<file path="config.mk">
export PLATFORM = ihp-sg13g2
export DESIGN_NAME = hit_width_monit
export DESIGN_NICKNAME = d
export VERILOG_FILES = /design/src/rtl/hit_width_monit.sv
export SDC_FILE = /design/constraint.sdc
export NUM_CORES = 2
export LEC_CHECK = 0
export BUFFER_PORTS_ARGS = -buffer_cell sg13g2_buf_4
export CAP_MARGIN = 30
export CORE_MARGIN = 24
export CORE_UTILIZATION = 31
export CTS_CLUSTER_SIZE = 4
export DETAILED_ROUTE_END_ITERATION = 7
export SETUP_SLACK_MARGIN = 0.05
export SYNTH_ARGS = -nofsm -noshare
export SYNTH_HDL_FRONTEND = slang
export SYNTH_SLANG_ARGS = --single-unit
</file>
<file path="constraint.sdc">
create_clock -name clk_in -period 31.8 [get_ports clk_in]
set_input_delay 4.77 -clock clk_in [delete_from_list [all_inputs] [get_ports clk_in]]
set_output_delay 4.77 -clock clk_in [all_outputs]
set_load 0.005 [all_outputs]
</file>
<file path="src/rtl/hit_width_monit.sv">
// Per-channel hit counter and pulse-width monitor with stuck-high detection.
// One hwm_chan instance per channel; the top adds the snapshot port and error summary.

module hwm_chan #(
    parameter int CNT_W  = 16,
    parameter int WCNT_W = 5,
    parameter int ERR_W  = 8
) (
    input  logic              clk,
    input  logic              rst,
    input  logic              live,
    input  logic              hit,
    input  logic              clr,
    input  logic [WCNT_W-1:0] win_min,
    input  logic [WCNT_W-1:0] win_max,
    output logic [CNT_W-1:0]  cnt,
    output logic [ERR_W-1:0]  err,
    output logic [WCNT_W-1:0] last_w,
    output logic              stuck,
    output logic              err_nz
);

    typedef enum logic [1:0] {IDLE, CNT, STUCK} state_t;

    // Width one below saturation: the increment that reaches all-ones means stuck.
    localparam logic [WCNT_W-1:0] W_PRE = {{(WCNT_W-1){1'b1}}, 1'b0};

    state_t            state, state_nxt;
    logic              hit_q;
    logic              rise;
    logic [WCNT_W-1:0] width;
    logic              err_pend;
    logic              err_evt, w_load, w_inc, w_latch, stuck_set;

    // live stays low for the first clock after reset so a line already high is not an edge
    assign rise   = live & hit & ~hit_q;
    assign err_nz = |err;

    always_ff @(posedge clk or posedge rst) begin
        if (rst)      state <= IDLE;
        else if (clr) state <= IDLE;
        else          state <= state_nxt;
    end

    always_comb begin
        state_nxt = state;
        err_evt   = 1'b0;
        w_load    = 1'b0;
        w_inc     = 1'b0;
        w_latch   = 1'b0;
        stuck_set = 1'b0;
        case (state)
            IDLE: begin
                if (rise) begin
                    state_nxt = CNT;
                    w_load    = 1'b1;
                end
            end
            CNT: begin
                if (hit) begin
                    w_inc = 1'b1;
                    if (width == W_PRE) begin
                        state_nxt = STUCK;
                        stuck_set = 1'b1;
                        err_evt   = 1'b1;
                    end
                end else begin
                    // An inverted window (min > max) makes every width fail one of the two tests.
                    w_latch   = 1'b1;
                    err_evt   = (width < win_min) || (width > win_max);
                    state_nxt = IDLE;
                end
            end
            STUCK: begin
                if (!hit) state_nxt = IDLE;
            end
            default: state_nxt = IDLE;
        endcase
    end

    always_ff @(posedge clk or posedge rst) begin
        if (rst) begin
            hit_q    <= 1'b0;
            cnt      <= '0;
            err      <= '0;
            last_w   <= '0;
            stuck    <= 1'b0;
            width    <= '0;
            err_pend <= 1'b0;
        end else begin
            hit_q <= hit;
            if (clr) begin
                cnt      <= '0;
                err      <= '0;
                last_w   <= '0;
                stuck    <= 1'b0;
                width    <= '0;
                err_pend <= 1'b0;
            end else begin
                if (rise)      cnt    <= cnt + CNT_W'(1);
                if (w_load)    width  <= WCNT_W'(1);
                else if (w_inc) width <= width + WCNT_W'(1);
                if (w_latch)   last_w <= width;
                if (stuck_set) stuck  <= 1'b1;
                err_pend <= err_evt;
                if (err_pend && (err != '1)) err <= err + ERR_W'(1);
            end
        end
    end

endmodule

module hit_width_monit #(
    parameter int N_CH   = 13,
    parameter int CNT_W  = 16,
    parameter int WCNT_W = 5,
    parameter int ERR_W  = 8
) (
    input  logic              clk_in,
    input  logic              rst_in,
    input  logic [N_CH-1:0]   hit_syn_in,
    input  logic [WCNT_W-1:0] win_min_in,
    input  logic [WCNT_W-1:0] win_max_in,
    input  logic              clr_in,
    input  logic              snap_in,
    input  logic [3:0]        ch_sel_in,
    output logic [CNT_W-1:0]  snap_cnt_out,
    output logic [ERR_W-1:0]  snap_err_out,
    output logic [WCNT_W-1:0] snap_width_out,
    output logic              snap_valid_out,
    output logic [N_CH-1:0]   stuck_out,
    output logic              err_any_out
);

    logic                           live;
    logic [N_CH-1:0][CNT_W-1:0]     cnt;
    logic [N_CH-1:0][ERR_W-1:0]     err;
    logic [N_CH-1:0][WCNT_W-1:0]    last_w;
    logic [N_CH-1:0]                err_nz;
    logic                           sel_ok;
    logic [CNT_W-1:0]               sel_cnt;
    logic [ERR_W-1:0]               sel_err;
    logic [WCNT_W-1:0]              sel_w;

    always_ff @(posedge clk_in or posedge rst_in) begin
        if (rst_in) live <= 1'b0;
        else        live <= 1'b1;
    end

    for (genvar g = 0; g < N_CH; g++) begin : g_ch
        hwm_chan #(
            .CNT_W  (CNT_W),
            .WCNT_W (WCNT_W),
            .ERR_W  (ERR_W)
        ) u_ch (
            .clk     (clk_in),
            .rst     (rst_in),
            .live    (live),
            .hit     (hit_syn_in[g]),
            .clr     (clr_in),
            .win_min (win_min_in),
            .win_max (win_max_in),
            .cnt     (cnt[g]),
            .err     (err[g]),
            .last_w  (last_w[g]),
            .stuck   (stuck_out[g]),
            .err_nz  (err_nz[g])
        );
    end

    assign sel_ok = (5'(ch_sel_in) < 5'(N_CH));

    always_comb begin
        sel_cnt = '0;
        sel_err = '0;
        sel_w   = '0;
        for (int i = 0; i < N_CH; i++) begin
            if (ch_sel_in == 4'(i)) begin
                sel_cnt = cnt[i];
                sel_err = err[i];
                sel_w   = last_w[i];
            end
        end
    end

    // Samples pre-edge values, so a snapshot alongside clr_in sees the data being cleared.
    always_ff @(posedge clk_in or posedge rst_in) begin
        if (rst_in) begin
            snap_cnt_out   <= '0;
            snap_err_out   <= '0;
            snap_width_out <= '0;
            snap_valid_out <= 1'b0;
            err_any_out    <= 1'b0;
        end else begin
            snap_valid_out <= 1'b0;
            if (snap_in && sel_ok) begin
                snap_cnt_out   <= sel_cnt;
                snap_err_out   <= sel_err;
                snap_width_out <= sel_w;
                snap_valid_out <= 1'b1;
            end
            err_any_out <= |err_nz;
        end
    end

endmodule

</file>
=== Word level (Yosys, flattened, before mapping) ===
Cells that the tools add are included.

* Bits of input ports: 31
* Output and inout bits: 44
* Register bits after elaboration: 539
* Logic and storage cells: 855

* $lt $le $gt $ge: 27
* Bitwise operators: 39
* Add/sub/neg operators: 39
* Reductions and logical operators: 120
* Multiplexer cells: 417
* Equal/unequal tests: 103

{| class="wikitable"
|+ Operators by type and width
! operator !! count
|-
| two-way mux 16 bit || 39
|-
| two-way mux 5 bit || 78
|-
| two-way mux 8 bit || 39
|-
| adder 16 x 1 -> 16 bit, second input constant || 13
|-
| two-way mux 1 bit || 183
|-
| two-way mux 2 bit || 65
|-
| adder 8 x 1 -> 8 bit, second input constant || 13
|-
| inequality test 8 bit, second input constant || 13
|-
| nonzero test 2 bit || 52
|-
| OR reduction 104 bit || 1
|-
| one-hot mux 2 bit (3 select lines) || 13
|-
| adder 5 x 1 -> 5 bit, second input constant || 13
|-
| == test 5 bit, second input constant || 13
|-
| > comparator 5 bit || 13
|-
| < comparator 5 bit || 13
|-
| inequality test 4 x 3 -> 1 bit, second input constant || 13
|-
| inequality test 3 x 2 -> 1 bit, second input constant || 13
|-
| inequality test 3 bit, second input constant || 13
|-
| AND reduction 3 bit || 13
|-
| nonzero test 3 bit || 13
|-
| AND 1 bit || 26
|-
| == test 2 x 1 -> 1 bit, second input constant || 13
|-
| == test 2 bit, second input constant || 13
|-
| logical NOT 2 bit || 13
|-
| other kinds (9) || 54
|}

=== Longest topological paths before layout ===
* Depth after elaboration: 14
* Gate-level depth with buffers: 10
* Gate-level depth less buffers: 6

=== By module ===
From an unflattened synthesis, not the netlist that was laid out.

* Cells, all modules: 3436
* Area total of the unflattened synthesis: 54857.2 um^2

{| class="wikitable"
|+ Modules (own cells, without submodules)
! module !! area an instance (um^2) !! cells an instance !! seq. area each (um^2) !! instances
|-
| hwm_chan at g_ch[0].u_ch ... || 3579.6 || 213 || 1910.6 || 11
|-
| hit_width_monit || 8207.4 || 652 || 1567.6 || 1
|-
| hwm_chan at g_ch[10].u_ch || 3661.4 || 223 || 1910.6 || 1
|-
| hwm_chan at g_ch[9].u_ch || 3612.5 || 218 || 1910.6 || 1
|}

=== Least setup slack after synthesis ===
No wires, ideal clock.

* Kind: input to register
* Start point: input port hit_syn_in[6]
* End point: register g_ch[6].u_ch.cnt[15]
* Arrival time: 5798 ps
* Setup slack: 25876 ps
* Required time: 31674 ps
* Stages: 9
* Setup time: 126 ps
* Path buffers: 3
* Cell sequence: buf_8 nand3b_1 buf_4 nor4_2 and4_1 buf_2 nand4_1 or3_1 a21oi_1

* Cells in the longest elaborated chain, start to end: 3

{| class="wikitable"
|+ Ends and longest elaborated chain
! item !! RTL line !! text
|-
| start, declared || 121 || <nowiki>input logic [N_CH-1:0] hit_syn_in,</nowiki>
|-
| AND 1 bit (2 in series) || 36 || <nowiki>assign rise = live & hit & ~hit_q;</nowiki>
|-
| nonzero test 2 bit (no line) || - ||
|-
| end signal, assigned || 100 || <nowiki>if (rise) cnt <= cnt + CNT_W'(1);</nowiki>
|-
| end, declared || 16 || <nowiki>output logic [CNT_W-1:0] cnt,</nowiki>
|}

No other way between the ends.
A chain may end at the register's enable or synchronous reset.

==> results list <==
- Routability congestion estimate: 0.534
- Max Cap Viol: 0
- Power per Cell Area: between 30 and 40 mW/mm2
* Kind of cell with the highest combined delay on the critical path: buffers and inverters
- Maximum fanout along the worst path: 8
- The first detailed-routing pass took 5 iterations.
- The flow ran to the end, but the final reports show violations.
- Number of cells on the worst reg-to-reg path: 7
- Antenna cells: 0
- Floorplan die area: between 0.2 and 0.25 mm2
- Hold timing on the final database bottoms out at a slack of 0.281 ns.
* Gr ovfl total: 0
- Starting density of the core: 0.314
- Counting stages on the worst path, the most repeated cell is buf_1.
- Failing checks: fanout limit
- The critical path contains buffers and inverters numbering 11 combined.
- In this run the mean area of a mapped cell was about 15 um2.
- The max-fanout violation count was 1.
* Antenna-violating nets left: 0
- Gate count after technology mapping: roughly 3700
- The tightest min-delay check is of the reg -> reg type.
* Data required, critical path: 32.02 ns
- The floorplan step set the die width to about 470 um.
* Final Routed Wirelength: between 100 and 150 mm
* Hold Fails Final Rpt: 0
* Tap Count: 0
- Setup repair after global routing left no endpoint under its margin.
- TritonCTS created 184 clock buffers.
* Area taken by flip-flops and latches: ~0.026 mm2
* Smallest setup slack after layout: 24.97 ns
* Via count of the first global-routing pass: 25600
- After clock tree synthesis, the clock-pin slew on the worst setup and hold paths is approximately 0.020 ns.
- IR analysis of the VDD net gives a maximum drop of approximately 1.2 mV.
* Stages on the worst setup path: 11
- For this design the static power due to leakage is 7580 nW.
- After filler insertion, the fill cell instance count of the layout stands at between 10000 and 15000.
- DIE HEIGHT: ~470 um
- Seq pwr share: 0.427
- Of the cells placed in the final design, the portion with a size suffix greater than 1 is 0.0753.
- Combinational share of power: 0.031
* Initial antenna violation count: 1
- GR Util All Layers: 0.0768
* Crit path launch type: input pin
- Static timing analysis puts the maximum clock frequency at approximately 150 MHz.
* Hpwl dp: about 100 mm
- Tcrit/Tclk final: 0.215
* Area after detailed placement: 0.0550 mm2
* CP max stage cell: buf_1
- Measured against its own limit, the worst slew margin works out to 0.713.
- Std-Cell Rows: 111
* CTS root buffer: buf_16
- After detailed routing, the average wire length per cell comes to ~37 um.
- Of the total power, the share spent switching nets is 0.164.
- Core Area: around 0.18 mm2
- Number of pins exceeding their max-slew limit in the final report: 0
* Transition at the pin with the smallest max-transition slack: a little over 0.7 ns
* Number of unique standard cell types used by synthesis: 35
* Core occupancy in the finished layout: 0.357
- Number of buffers added to fix hold violations after cts: 0
- Setup violations remaining at the end of the flow were counted as 0.
* Part of the total power dissipated in the clock network: 0.542
- Summing all non-filler instances in the final layout gives an area of about 0.064 mm2.
* Via count: between 20000 and 30000
- The synthesized netlist occupies a cell area of 0.0561 mm2.
- P_int: approximately 1.8 mW
- Among all flip-flop cells after synthesis, the most frequent one is dfrbpq_1.
* Fin Clk Skew: 0.0385 ns
- Warning count from the yosys run: 1
* Reported net switching power: 0.359 mW
* H-Tree Depth: 5
- After clock tree synthesis, the repair step resized 0 gates.
- Post-CTS timing repair inserted 0 buffers for setup.
- The net count of the finished layout is 3716.
* Worst path max stage delay: 0.25 ns
- Worst-Skew Late Latency: approximately 0.41 ns
- The routed design could run at a clock period as short as between 6 and 7 ns.
- Entering global routing, the biggest net connects 17 pins.
- The tree built by TritonCTS fans out to between 500 and 600 sinks.
* DRC: 0
- Setup tns final: 0 ns
- The worst setup path is captured at an asynchronous set/reset pin.
* Instance count along the most critical hold path: 2
* Arrival time reported for the critical path endpoint: between 7 and 8 ns
- In the routed layout, each cell is associated on average with a via count of about 6.9.
- Chain of cells forming the critical path: buf_4 > inv_1 > buf_1 > buf_1 > buf_1 > buf_1 > buf_1 > buf_1 > buf_1 > buf_1 > buf_1
- The worst setup path is of the in -> async kind.
- Worst Setup Slack post-DPL: 24.56 ns
* Clock Tree Buf Depth: 4
- Synthesis-stage register bit count: 539
- For this block, the initial DRC count from the detailed router was 1764.
- 75 I/O pins were placed.
- The number of nets in the synthesized netlist is 3702.
- In the final layout, the multi-input gates occupy 0.0248 mm2.
* Sequential cell area fraction in the yosys report: 0.471
- Area grow syn2layout: 13.6%
* Number of I/O port buffers: between 70 and 80
* CTS tree: built
- Wire length of the first global-routing pass: between 150 and 200 mm
-- power by group through the flow --
stage               sequential, mW  combinational [mW]  clock [mW]
finish                       0.932              0.0686        1.18
global placement             0.938              0.0670           0
CTS                          0.932              0.0678        1.18
detailed placement           0.938              0.0674           0
floorplan                    0.960              0.0435           0
global route                 0.932              0.0743        1.21
-- cell type report --
cell class | count | share of cell area
clock buffer | 191 | 0.136
clock inverter | 1 | 0.0000855
inverter | 145 | 0.0124
multi-input combinational | 2468 | 0.389
sequential | 539 | 0.415
tie | 1 | 0.000114
timing repair buffer | 346 | 0.0479
-- kinds of logic after synthesis --
logic type,Yosys count,share of synthesized area
compound gates,585,0.105
xor+xnor,329,0.0852
buf+inv,663,0.0870
flops,539,0.471
mux,60,0.0223
other cells,1,0.000129
simple gates,1494,0.229
-- worst reg2reg max path, delay by kind of cell, from the launching register on --
kind / cells / stage delay (ns)
AND/OR/NAND/NOR: 5 / 1.68
flip-flops: 1 / 0.36
buffers and inverters: 1 / 0.37
XOR/XNOR: 1 / 0.14
-- Yosys cell counts, types with 80 or more instances --
cell type | count | area share
nor2_1 | 494 | 0.064
nand3_1 | 118 | 0.019
buf_1 | 449 | 0.058
inv_1 | 145 | 0.014
xnor2_1 | 162 | 0.042
o21ai_1 | 191 | 0.031
nor3_1 | 80 | 0.013
nand2b_1 | 96 | 0.016
a21oi_1 | 197 | 0.032
a22oi_1 | 126 | 0.024
xor2_1 | 167 | 0.043
and2_1 | 97 | 0.016
dfrbpq_1 | 539 | 0.47
nand2_1 | 300 | 0.039
-- placed cells by master (no fill, tap or decap), types with 96 or more instances in the layout --
cell | netlist | routed
a21oi_1 | 197 | 197
a22oi_1 | 126 | 126
and2_1 | 97 | 97
buf_1 | 449 | 272
buf_16 | 1 | 191
dfrbpq_1 | 539 | 539
inv_1 | 145 | 146
nand2_1 | 300 | 300
nand2b_1 | 96 | 96
nand3_1 | 118 | 118
nor2_1 | 494 | 494
o21ai_1 | 191 | 191
xnor2_1 | 162 | 162
xor2_1 | 167 | 167
-- registers in the layout, indices dropped and copies added (netlist names) --
name and cells:
snap_width_out 5, g_ch.u_ch.stuck 13, g_ch.u_ch.cnt 208, g_ch.u_ch.last_w 65, g_ch.u_ch.err_pend 13, g_ch.u_ch.width 65
snap_cnt_out 16, g_ch.u_ch.err 104, snap_valid_out 1, err_any_out 1, g_ch.u_ch.hit_q 13, snap_err_out 8
live 1, g_ch.u_ch.state 26
-- through the flow --
step                      std cells  total power [mW]
final                          3691              2.18
after global routing           3691              2.22
after CTS                      3691              2.18
after detailed placement       3499              1.01
after global placement         3499              1.00
after floorplan                3671              1.00
-- routing by layer --
metal,wire length (um),vias up,track usage,part of all wire
Metal2,62600,12000,0.173,0.46
Metal5,755,-,0.000742,0.0056
Metal1,-,12600,-,-
Metal4,7450,69,0.00308,0.055
Metal3,64300,1002,0.134,0.48
-- worst paths after layout --
check                                               endpoint                        start  slack (ns)
max in group clk_in         g_ch[9].u_ch.cnt[14]$_DFFE_PP0P_                       clr_in       25.11
max reg2reg                 g_ch[2].u_ch.cnt[15]$_DFFE_PP0P_               live$_DFF_PP0_       29.15
min                              snap_err_out[5]$_DFFE_PP0P_  snap_err_out[5]$_DFFE_PP0P_        0.28
min reg2reg                      snap_err_out[5]$_DFFE_PP0P_  snap_err_out[5]$_DFFE_PP0P_        0.28
max                        g_ch[10].u_ch.cnt[13]$_DFFE_PP0P_                       rst_in       24.97
min in group asynchronous    g_ch[11].u_ch.stuck$_DFFE_PP0P_                       rst_in        4.66
(Power assumes the default switching activity.)
